## src/rtl/fetch_queue.sv

```systemverilog
// Instruction fetch queue: a FIFO of {pc, instr, taken} entries between ifetch and decode.
// Define FETCH_QUEUE_BYPASS_EN to let an instruction reach decode in the same cycle while the queue is empty.
module fetch_queue #(
    parameter int DEPTH   = 4,
    parameter int INSTR_W = 32,
    parameter int PC_W    = 32
) (
    input  logic                     clk,
    input  logic                     rst_n,
    input  logic                     valid_i,
    output logic                     ready_o,
    input  logic [PC_W-1:0]          pc_i,
    input  logic [INSTR_W-1:0]       instr_i,
    input  logic                     taken_i,
    input  logic                     flush_i,
    output logic                     valid_o,
    input  logic                     ready_i,
    output logic [PC_W-1:0]          pc_o,
    output logic [INSTR_W-1:0]       instr_o,
    output logic                     taken_o,
    output logic [$clog2(DEPTH):0]   count_o
);

    localparam int AW = $clog2(DEPTH);
    localparam int CW = AW + 1;
    localparam logic [CW-1:0] FULL_COUNT = CW'(DEPTH);

    logic [PC_W-1:0]    pc_mem    [DEPTH];
    logic [INSTR_W-1:0] instr_mem [DEPTH];
    logic               taken_mem [DEPTH];

    logic [AW-1:0] head;
    logic [AW-1:0] tail;
    logic [CW-1:0] count;

    logic empty;
    logic bypass;
    logic push;
    logic pop;

    assign empty   = (count == '0);
    assign ready_o = (count != FULL_COUNT);
    assign count_o = count;

`ifdef FETCH_QUEUE_BYPASS_EN
    assign bypass = empty && valid_i && !flush_i;
`else
    assign bypass = 1'b0;
`endif

    // A bypassed instruction consumed by decode this cycle never occupies a slot.
    assign valid_o = !empty || bypass;
    assign pop     = !empty && ready_i && !flush_i;
    assign push    = valid_i && ready_o && !flush_i && !(bypass && ready_i);

    always_comb begin
        pc_o    = pc_mem[head];
        instr_o = instr_mem[head];
        taken_o = taken_mem[head];
        if (bypass) begin
            pc_o    = pc_i;
            instr_o = instr_i;
            taken_o = taken_i;
        end
    end

    // Reset and flush share one path: both discard every entry.
    always_ff @(posedge clk) begin
        if (!rst_n || flush_i) begin
            head  <= '0;
            tail  <= '0;
            count <= '0;
        end else begin
            if (push) begin
                tail <= tail + AW'(1);
            end
            if (pop) begin
                head <= head + AW'(1);
            end
            if (push && !pop) begin
                count <= count + CW'(1);
            end else if (pop && !push) begin
                count <= count - CW'(1);
            end
        end
    end

    always_ff @(posedge clk) begin
        if (push) begin
            pc_mem[tail]    <= pc_i;
            instr_mem[tail] <= instr_i;
            taken_mem[tail] <= taken_i;
        end
    end

endmodule

```

## config.mk

```make
export PLATFORM = asap7
export DESIGN_NAME = fetch_queue
export DESIGN_NICKNAME = d
export VERILOG_FILES = /design/src/rtl/fetch_queue.sv
export SDC_FILE = /design/constraint.sdc
export NUM_CORES = 1
export LEC_CHECK = 0
export ABC_AREA = 0
export CAP_MARGIN = 10
export CORE_ASPECT_RATIO = 0.6
export CORE_MARGIN = 1
export CORE_UTILIZATION = 45
export CORNER = BC
export DETAILED_ROUTE_END_ITERATION = 8
export DONT_BUFFER_PORTS = 1
export GPL_TIMING_DRIVEN = 0
export PLACE_DENSITY_LB_ADDON = 0.1
export SLEW_MARGIN = 20
export SYNTH_ARGS = -nofsm -noshare
export SYNTH_HDL_FRONTEND = slang
export SYNTH_SLANG_ARGS = --single-unit
```

## constraint.sdc

```tcl
# times in ps, capacitances in fF
create_clock -name clk -period 274 [get_ports clk]
set_input_delay 54.8 -clock clk [delete_from_list [all_inputs] [get_ports clk]]
set_output_delay 54.8 -clock clk [all_outputs]
set_load 1 [all_outputs]
```

# == Word-level counts from Yosys, hierarchy flattened ==
# Memories as Yosys holds them, arrays and structs flattened. A register that Yosys moved wholly into a read port is not among the register bits.
# Index checks and enable logic that the tools add are counted.
# op_classes
addsub,4
eq_ne,1
n_mux,10
n_reduce_logical,14
# op_table
op,count
2-bit two-way mux,6
1-bit logical AND,6
3-bit two-way mux,2
1-bit zero test,5
2-bit by 1-bit adder with 2-bit output (second input constant),2
3-bit by 1-bit adder with 3-bit output (second input constant),1
3-bit zero test,1
3-bit inequality test (second input constant),1
3-bit by 1-bit subtractor with 3-bit output (second input constant),1
1-bit two-way mux,2
2-bit nonzero test,1
1-bit logical OR,1
# word_totals
reg_bits,7
ramBits,260
input_bits,70
output_inout_bits,70
wordCells,35
memories,3
# mem_list
name,depth,width,rd,rd_ports_with_merged_regs,wr,line_no,rtl
instr_mem,4,32,1,1,1,29,logic [INSTR_W-1:0] instr_mem [DEPTH];
pc_mem,4,32,1,1,1,28,logic [PC_W-1:0] pc_mem [DEPTH];
taken_mem,4,1,1,1,1,30,logic taken_mem [DEPTH];

# == Longest topological paths before layout ==
# Gate-level depths: netlist of the first run.
# logic_depth
word_depth,7
ltp_mapped,7
depth_no_buf,5

# == Worst setup path before layout of the first run ==
# No wires, ideal clock.
# synth_path
path_kind,reg-to-output
start,reg with a tool-made name
end,out pc_o[10]
arrival_time_ps,153.8
t_required_ps,219.2
slack_ps,65.4
stages_incl_launch_ff,7
n_path_buf,3
path_cell_list,DFFHQNx1 -> BUFx2 -> BUFx2 -> BUFx2 -> NAND2x1 -> OA211x2 -> AO21x1
# synth_lines
item,line_no,rtl
to (decl),18,"output logic [PC_W-1:0] pc_o,"

==> out/qor.yml, run 1 <==
die:
  coreArea_sq_um: 415
  die-area_sq_um: 512
  ios: 140
  rows: 58
  dieHeight_um: 17.9
  die_w_um: 28.5
  start_util_pct: 45.8
pwr:
  p_sw_share_pct: 26.0
  p_clk_share_pct: 30.8
  p_sw_w: 0.000929
  leakage_nw: 138
  p_int_w: 0.00264
  peakVddDrop_mv: 7.68
  p_comb_share_pct: 17.1
  p_seq_share_pct: 52.1
  power_density_mw_per_mm2: 17200
sta:
  rsz0062_at_grt: "yes"
  min_period_over_period_pct: 100
  fin_skew_ps: 8.31
  layout_setup_ws_ps: 0.0859
  worst_slew_pin_slew_ps: 50.4
  setup_viol: 0
  min_period_ps: 274
  tns_ps: 0
  hold_viol: 0
  relSlewSlack_pct: 84.3
  fmax_ghz: 3.65
  drv_slew: 0
final_layout:
  final_cell_mix: "DFFHQNx1 (269), INVx1 (268), AO21x1 (217)"
  multi_input_area_sq_um: 86.6
  drive_gt1_share_pct: 30.5
  regArea_sq_um: 78.4
  layout_commonest_cell: "DFFHQNx1"
  antenna_cells: 0
  fin_nets: 1752
  area_delta_synth_final_pct: 9.25
  nFillCells: 2297
placement:
  port_buffers: 0
  pre_cts_ws_ps: 30.5
  hpwl_um: 3710
  finalWeightedCongestion: 0.580
routing:
  wl_m2_um: 2470
  vias: 15200
  dr.pass1.iters: 4
  wl_m4_um: 626
  wl_m3_um: 2290
  vias_per_cell: 8.30
  drt_iter0_drc: 381
  drcViolationCount: 0
  routed_wl_um: 5570
  ant_nets: 0
  wl_per_cell_um: 3.03
yosys:
  synth_adder_area_share_pct: 0
  seq_area_frac_synth_pct: 41.2
  synth_area_leaders: "DFFHQNx1 (41%), AND4x1 (11%), AO21x1 (10%)"
  yosys_warnings: 1
  avgSynthCellArea_sq_um: 0.120
  synth_cell_types: 28
  synth_simple_gate_area_share_pct: 21.2
  synth_top_area_share_pct: 41.2
  synth-compound-area-share_pct: 24.1
  synth_comb_area_leader: "compound AO/OA/AOI/OAI gates"
  ys_seq_elements: 269
  syn_area_sq_um: 190
  synth_top_cell_by_area: "DFFHQNx1"
  syn-num-nets: 1653
  synth_xor_area_share_pct: 0.169
  synthCells: 1583
clocking:
  cts_root_buf: "BUFx8"
  h-tree-depth: 1
  clkLatencyLatePin_ps: 68
  clock_sinks: 269
  clockBufferDepth: 3
  cts_setup_buffers: 0
  cts_made_buffers: 15
  cts_tree: "built"
  clkTransAtPathRegs_ps: 15
worst_setup_path:
  endpoint_kind: "primary output"
  worst-setup-path-type: "reg -> out"
  cp_slowest_stage_delay_ps: 40
  path_cells: "BUFx6f, BUFx12f, BUFx4f, NOR2x1, AO21x1, AO21x1"
  crit_buf_inv: 3
  critPathLaunchType: "flip-flop"
  rr_startpoint: "count_o[0]$_SDFFE_PP0P_"
  worst_path_max_delay_cell: "DFFHQNx1"
  crit_top_cell: "AO21x1"
  required_ps: 219
  cp.arrival_ps: 219
  cp_top_family: "buffers and inverters"
  crit_path_max_fanout: 10
hold_path:
  min_from: "pc_i[4]"
  holdCritPathClass: "in -> reg"
global_routing:
  gr-total-overflow: 0
  first_global_vias: 13100
  grt_pass1_wl_um: 8000
  grt_use_total_pct: 12.6
  grt_max_degree: 26
outcome:
  outcome: "complete, no violations"
job:
  cap_violations: 0
## state kept, by name (all words and copies together) (netlist names), named ones only
signal     flops
instr_mem    128
head           2
taken_mem      4
tail           2
count_o        3
pc_mem       128
## final timing paths
check,endpoint,slack [ps],depth (start not counted)
hold reg to reg,instr_mem[1][27]$_DFFE_PP_,38,1
hold / removal,pc_mem[1][4]$_DFFE_PP_,4,2
setup reg to reg,instr_mem[3][2]$_DFFE_PP_,52,6
setup / recovery,pc_o[2],0.09,6
## power groups by stage
stage / sequential (W) / combinational [W] / clock (W)
finish: 0.00186 / 0.000610 / 0.00110
global route: 0.00186 / 0.000638 / 0.00114
CTS: 0.00186 / 0.000608 / 0.00110
detailed placement: 0.00191 / 0.000566 / 0
global placement: 0.00191 / 0.000562 / 0
floorplan: 0.00190 / 0.000506 / 0
## kinds of logic after synthesis
family / after synthesis
AOI/OAI and AO/OA: 466
buffers and inverters: 429
xor gates and xnor gates: 2
DFF: 269
and+or+nand+nor: 417
## synthesized netlist by cell type, drive strengths merged
cell    count
AND4      197
AND3        7
AO211       1
XNOR2       1
OAI21       1
DFFHQN    269
AO21      327
INV       270
AOI22       1
XOR2        1
OR4        68
AND2        4
OA211      65
AOI21       3
NOR2       66
OA31        1
OR3         6
AOI211      2
BUF       159
OA21       65
NAND2      69
## per-layer routing
layer	part of all wire [%]	GRT usage [%]	up-vias
M1	-	-	5603
M2	44	34.2	8258
M3	41	22.2	1218
M4	11	3.23	162
M5	3.3	2.29	2
M6	0	0	0
M7	0	0	-
## through the flow
stage | hold slack (ps) | std cells | total power, W | area (sq um) | util [%]
finish | 3.97 | 1836 | 0.00357 | 208 | 50.0
floorplan | 35.5 | 1583 | 0.00241 | 190 | -
global route | 0.278 | 1836 | 0.00364 | 208 | 50.0
global placement | 36.2 | 1729 | 0.00247 | 194 | 46.8
CTS | 0.112 | 1832 | 0.00357 | 207 | 49.9
detailed placement | 37.7 | 1729 | 0.00247 | 194 | 46.8
## cell type report
type / instances / area share (%)
tap: 146 / 2.05
sequential: 269 / 37.7
multi-input combinational: 885 / 41.7
clock inverter: 3 / 0.274
inverter: 270 / 5.70
timing repair buffer: 82 / 2.90
clock buffer: 22 / 2.57
buffer: 159 / 7.11
## repair_timing
item                                   4_1_cts  5_1_grt
setup endpoints to repair                   65       65
resized for setup                           50        8
gates cloned                                 1        0
hold buffers                                77        4
endpoints found under the hold margin      176        6
Note: power is estimated with default switching activity, not from simulation.
==> run 2: changes to the inputs <==
--- a/config.mk
+++ b/config.mk
@@ -15,6 +15,7 @@
 export DONT_BUFFER_PORTS = 1
 export GPL_TIMING_DRIVEN = 0
 export PLACE_DENSITY_LB_ADDON = 0.1
+export RECOVER_POWER = 100
 export SLEW_MARGIN = 20
 export SYNTH_ARGS = -nofsm -noshare
 export SYNTH_HDL_FRONTEND = slang
==> run 2 against run 1 <==
Compared with the run above: the run now ends with negative setup slack unresolved; routed wire length grew 0.23%; cell count is the same; via count grew 0.15%; non-clock buffer count is the same; critical path depth is the same; worst hold slack lost 0.68 ps; worst setup slack lost 1.0 ps; design area shrank 0.58%; power shrank 0.20%; critical endpoint unchanged.
==> out/qor.yml, run 2 (synthesis results as in run 1) <==
outcome:
  outcome: "finished, violations left"
  violations: "negative setup slack"
sta:
  hold_viol: 0
  min_period_ps: 275
  fmax_ghz: 3.64
  worst_slew_pin_slew_ps: 49.2
  rsz0062_at_grt: "yes"
  layout_setup_ws_ps: -0.954
  min_period_over_period_pct: 100
  tns_ps: -1.48
  drv_slew: 0
  fin_skew_ps: 8.24
  setup_viol: 2
  relSlewSlack_pct: 84.6
worst_setup_path:
  crit_top_cell: "AO21x1"
  endpoint_kind: "primary output"
  crit_end: "pc_o[2]"
  regToRegSetupSlack_ps: 23
  worst_path_max_delay_cell: "DFFHQNx1"
  cp_slowest_stage_delay_ps: 40
  path_cells: "BUFx6f, BUFx12f, BUFx4f, NOR2x1, AO21x1, AO21x1"
  cp_num_cells: 6
  required_ps: 219
  worst-setup-path-type: "reg -> out"
  cp_top_family: "buffers and inverters"
  critPathLaunchType: "flip-flop"
  crit_path_max_fanout: 10
  rr_startpoint: "count_o[0]$_SDFFE_PP0P_"
  rr_worst_depth: 7
  cp.arrival_ps: 220
  crit_buf_inv: 3
  r2r_end: "pc_mem[0][21]$_DFFE_PP_"
placement:
  port_buffers: 0
  pre_cts_ws_ps: 30.5
  dp.cells: 1729
  finalWeightedCongestion: 0.580
  hpwl_um: 3710
  dpl-instance-area_sq_um: 194
die:
  ios: 140
  rows: 58
  coreArea_sq_um: 415
  die-area_sq_um: 512
  start_util_pct: 45.8
  die_w_um: 28.5
  dieHeight_um: 17.9
pwr:
  p_sw_share_pct: 26.1
  p_sw_w: 0.000929
  p_comb_share_pct: 16.9
  p_clk_share_pct: 30.9
  leakage_nw: 137
  p_seq_share_pct: 52.2
  p_int_w: 0.00263
  peakVddDrop_mv: 7.67
  power_density_mw_per_mm2: 17200
routing:
  vias_per_cell: 8.31
  ant_nets: 0
  drt_iter0_drc: 397
  vias: 15300
  drcViolationCount: 0
  routed_wl_um: 5580
  wl_per_cell_um: 3.04
  dr.pass1.iters: 4
hold_path:
  min_from: "pc_i[4]"
  holdCritPathClass: "in -> reg"
final_layout:
  final_cell_mix: "INVx1 (269), DFFHQNx1 (269), AO21x1 (217)"
  fin_nets: 1752
  design_area_sq_um: 207
  regArea_sq_um: 78.4
  multi_input_area_sq_um: 86.5
  antenna_cells: 0
  fin_cells: 1836
  drive_gt1_share_pct: 30.5
  area_delta_synth_final_pct: 8.62
  nFillCells: 2319
  top_regs: "instr_mem: 128 flops, pc_mem: 128 flops, taken_mem: 4 flops"
global_routing:
  grt_max_degree: 26
  grt_pass1_wl_um: 8000
  gr-total-overflow: 0
  grt_use_total_pct: 12.6
  first_global_vias: 13100
clocking:
  cts_tree: "built"
  clkLatencyLatePin_ps: 68
  h-tree-depth: 1
  cts_setup_buffers: 0
  clock_sinks: 269
  cts_root_buf: "BUFx8"
  cts_made_buffers: 15
  clkTransAtPathRegs_ps: 16
  clockBufferDepth: 3
job:
  cap_violations: 0
run 2: what timing repair did:
action,CTS,global route
gates cloned,1,0
hold buffers,77,4
setup endpoints to repair,65,65
endpoints found under the hold margin,176,6
resized for setup,50,8
run 2: final cells by class:
| cell class | instances | share of cell area [%] |
|---|---|---|
| Tap cell | 146 | 2.06 |
| Inverter | 270 | 5.72 |
| Timing Repair Buffer | 82 | 2.91 |
| Clock buffer | 22 | 2.58 |
| Sequential cell | 269 | 38.0 |
| Buffer | 159 | 6.61 |
| Clock inverter | 3 | 0.275 |
| Multi-Input combinational cell | 885 | 41.9 |
run 2: stage by stage:
| step | hold slack, ps | power [W] | utilization [%] |
|---|---|---|---|
| 2_1_floorplan | 35.5 | 0.00241 | - |
| 3_3_place_gp | 36.2 | 0.00247 | 46.8 |
| 3_5_place_dp | 37.7 | 0.00247 | 46.8 |
| 4_1_cts | 0.112 | 0.00357 | 49.9 |
| 5_1_grt | 0.278 | 0.00364 | 49.8 |
| 6_report | 3.29 | 0.00356 | 49.8 |
run 2: power by group through the flow:
stage,Clock (W),Sequential (W),Combinational [W]
2_1_floorplan,0,0.00190,0.000506
3_3_place_gp,0,0.00191,0.000562
3_5_place_dp,0,0.00191,0.000566
4_1_cts,0.00110,0.00186,0.000608
5_1_grt,0.00114,0.00186,0.000630
6_report,0.00110,0.00186,0.000602
run 2: worst min-delay path by stage:
stage / cells after the start / to / slack (ps)
2_1_floorplan: 1 / instr_mem[1][27]$_DFFE_PP_ / 36
3_3_place_gp: 1 / instr_mem[1][27]$_DFFE_PP_ / 36
3_5_place_dp: 1 / instr_mem[2][27]$_DFFE_PP_ / 38
4_1_cts: 2 / pc_mem[1][30]$_DFFE_PP_ / 0.1
5_1_grt: 2 / pc_mem[1][4]$_DFFE_PP_ / 0.3
6_report: 2 / pc_mem[1][4]$_DFFE_PP_ / 3
run 2: metal layers:
layer	track usage [%]	up-vias	routed length [um]
M7	0	-	0
M6	0	0	0
M5	2.29	2	185
M4	3.23	178	627
M3	22.2	1241	2290
M2	34.2	8242	2480
M1	-	5603	-
==> run 3: changes to the inputs <==
==> constraint.sdc (replaced) <==
# times in ps, capacitances in fF
create_clock -name clk -period 234 [get_ports clk]
set_input_delay 46.8 -clock clk [delete_from_list [all_inputs] [get_ports clk]]
set_output_delay 46.8 -clock clk [all_outputs]
set_load 1 [all_outputs]
==> run 3 against run 2 <==
Compared with the run above: the flow still finishes with violations (negative setup slack); sequential power grew 17%; cell count increased by 0.38%; sequential cell count unchanged; non-clock buffer count up 7; critical path depth is the same; largest cell class unchanged; largest power group unchanged.
==> out/qor.yml, run 3 (synthesis results as in run 1) <==
final_layout:
  drive_gt1_share_pct: 30.8
  design_area_sq_um: 208
  utilization_pct: 50.2
  regArea_sq_um: 78.4
  final_cell_mix: "INVx1 (269), DFFHQNx1 (269), AO21x1 (217)"
  area_delta_synth_final_pct: 9.49
  top_regs: "instr_mem: 128 flops, pc_mem: 128 flops, taken_mem: 4 flops"
  multi_input_area_sq_um: 86.5
  nFillCells: 2315
  antenna_cells: 0
  fin_nets: 1759
  fin_cells: 1843
pwr:
  power_w: 0.00418
  p_sw_share_pct: 26.1
  p_seq_share_pct: 52.1
  p_comb_share_pct: 17.1
  power_density_mw_per_mm2: 20100
  p_clk_share_pct: 30.8
  p_int_w: 0.00309
  peakVddDrop_mv: 8.96
  leakage_nw: 139
  p_sw_w: 0.00109
clocking:
  clkTransAtPathRegs_ps: 16
  clockBufferDepth: 3
  h-tree-depth: 1
  cts_tree: "built"
  clock_sinks: 269
  cts_made_buffers: 15
  cts_root_buf: "BUFx8"
  clkLatencyLatePin_ps: 67
sta:
  fin_skew_ps: 7.60
  drv_slew: 0
  layout_setup_ws_ps: -32.9
  min_period_ps: 267
  whs_ps: 2.27
  relSlewSlack_pct: 84.3
  rsz0062_at_grt: "yes"
  min_period_over_period_pct: 114
  setup_viol: 162
  hold_viol: 0
  fmax_ghz: 3.75
  worst_slew_pin_slew_ps: 50.2
worst_setup_path:
  worst-setup-path-type: "reg -> out"
  critPathLaunchType: "flip-flop"
  worst_path_max_delay_cell: "DFFHQNx1"
  crit_path_max_fanout: 10
  crit_top_cell: "AO21x1"
  required_ps: 187
  path_cells: "BUFx6f, BUFx12f, BUFx4f, NOR2x1, AO21x1, AO21x1"
  cp.arrival_ps: 220
  endpoint_kind: "primary output"
  cp_slowest_stage_delay_ps: 40
routing:
  dr.pass1.iters: 4
  wl_m4_um: 609
  wl_m2_um: 2460
  drcViolationCount: 0
  ant_nets: 0
  drt_iter0_drc: 378
  wl_m3_um: 2260
  vias_per_cell: 8.25
  wl_per_cell_um: 2.99
  routed_wl_um: 5510
  vias: 15200
die:
  die_w_um: 28.5
  die-area_sq_um: 512
  coreArea_sq_um: 415
  rows: 58
  dieHeight_um: 17.9
  start_util_pct: 45.8
  ios: 140
global_routing:
  first_global_vias: 13100
  grt_use_total_pct: 12.5
  grt_max_degree: 26
  grt_pass1_wl_um: 7920
  gr-total-overflow: 0
placement:
  dp.cells: 1729
  finalWeightedCongestion: 0.580
  hpwl_um: 3710
  port_buffers: 0
  dpl-instance-area_sq_um: 194
outcome:
  violations: "negative setup slack"
  outcome: "finished, violations left"
job:
  cap_violations: 0
hold_path:
  holdCritPathClass: "in -> reg"
## run 3: cell types whose count changed in the layout (fill, tap and decap cells not counted)
cell and change:
BUFx2 -8, BUFx4f +2, BUFx12f +1, BUFx6f +12
## run 3: per-stage QoR
step / setup WS [ps] / setup TNS (ps)
final: -32.9 / -2255
after global routing: -42.7 / -3390
after CTS: -31.5 / -1936
after detailed placement: -1.50 / -3.22
after global placement: -0.280 / -0.280
after floorplan: 33.4 / 0
## run 3: layer usage
metal  share of wire (%)  GRT usage (%)  up-vias
M7                     0              0        -
M6                     0              0        0
M5                   3.2           2.22        0
M4                    11           3.12      158
M3                    41           21.9     1208
M2                    45           33.8     8220
M1                     -              -     5617
## run 3: repair_timing
action                                  CTS  global route
hold buffers                             75            12
endpoints found under the setup margin   65            65
setup buffers                             1             0
resized for setup                        62             5
endpoints found under the hold margin   222            12
cloned                                    1             0
## run 3: final cells by class
cell class | instances | share of cell area [%]
tap | 146 | 2.04
buffer | 159 | 7.10
inverter | 270 | 5.68
sequential | 269 | 37.7
clock buffer | 22 | 2.56
clock inverter | 3 | 0.273
multi-input combinational | 885 | 41.5
timing repair buffer | 89 | 3.14
## run 3: final timing paths
check | startpoint | to | slack (ps) | cells past startpoint
setup / recovery | flip-flop | pc_o[0] | -33 | 6
hold / removal | pc_i[26] | pc_mem[3][26]$_DFFE_PP_ | 2 | 2
setup reg to reg | count_o[0]$_SDFFE_PP0P_ | instr_mem[2][26]$_DFFE_PP_ | -7 | 7
hold reg to reg | instr_mem[1][27]$_DFFE_PP_ | instr_mem[1][27]$_DFFE_PP_ | 38 | 1
## run 3: worst max-delay path: cells and delay by family, from the launching register on
family	cells	cell delay [ps]
DFF	1	40
and+or+nand+nor	1	10
AOI/OAI and AO/OA	2	36
buffers and inverters	3	58
## run 3: power by group through the flow
stage,clock network [W],logic [W],registers [W]
final,0.00129,0.000716,0.00218
after global routing,0.00134,0.000750,0.00218
after CTS,0.00129,0.000715,0.00218
after detailed placement,0,0.000662,0.00223
after global placement,0,0.000658,0.00223
after floorplan,0,0.000592,0.00223
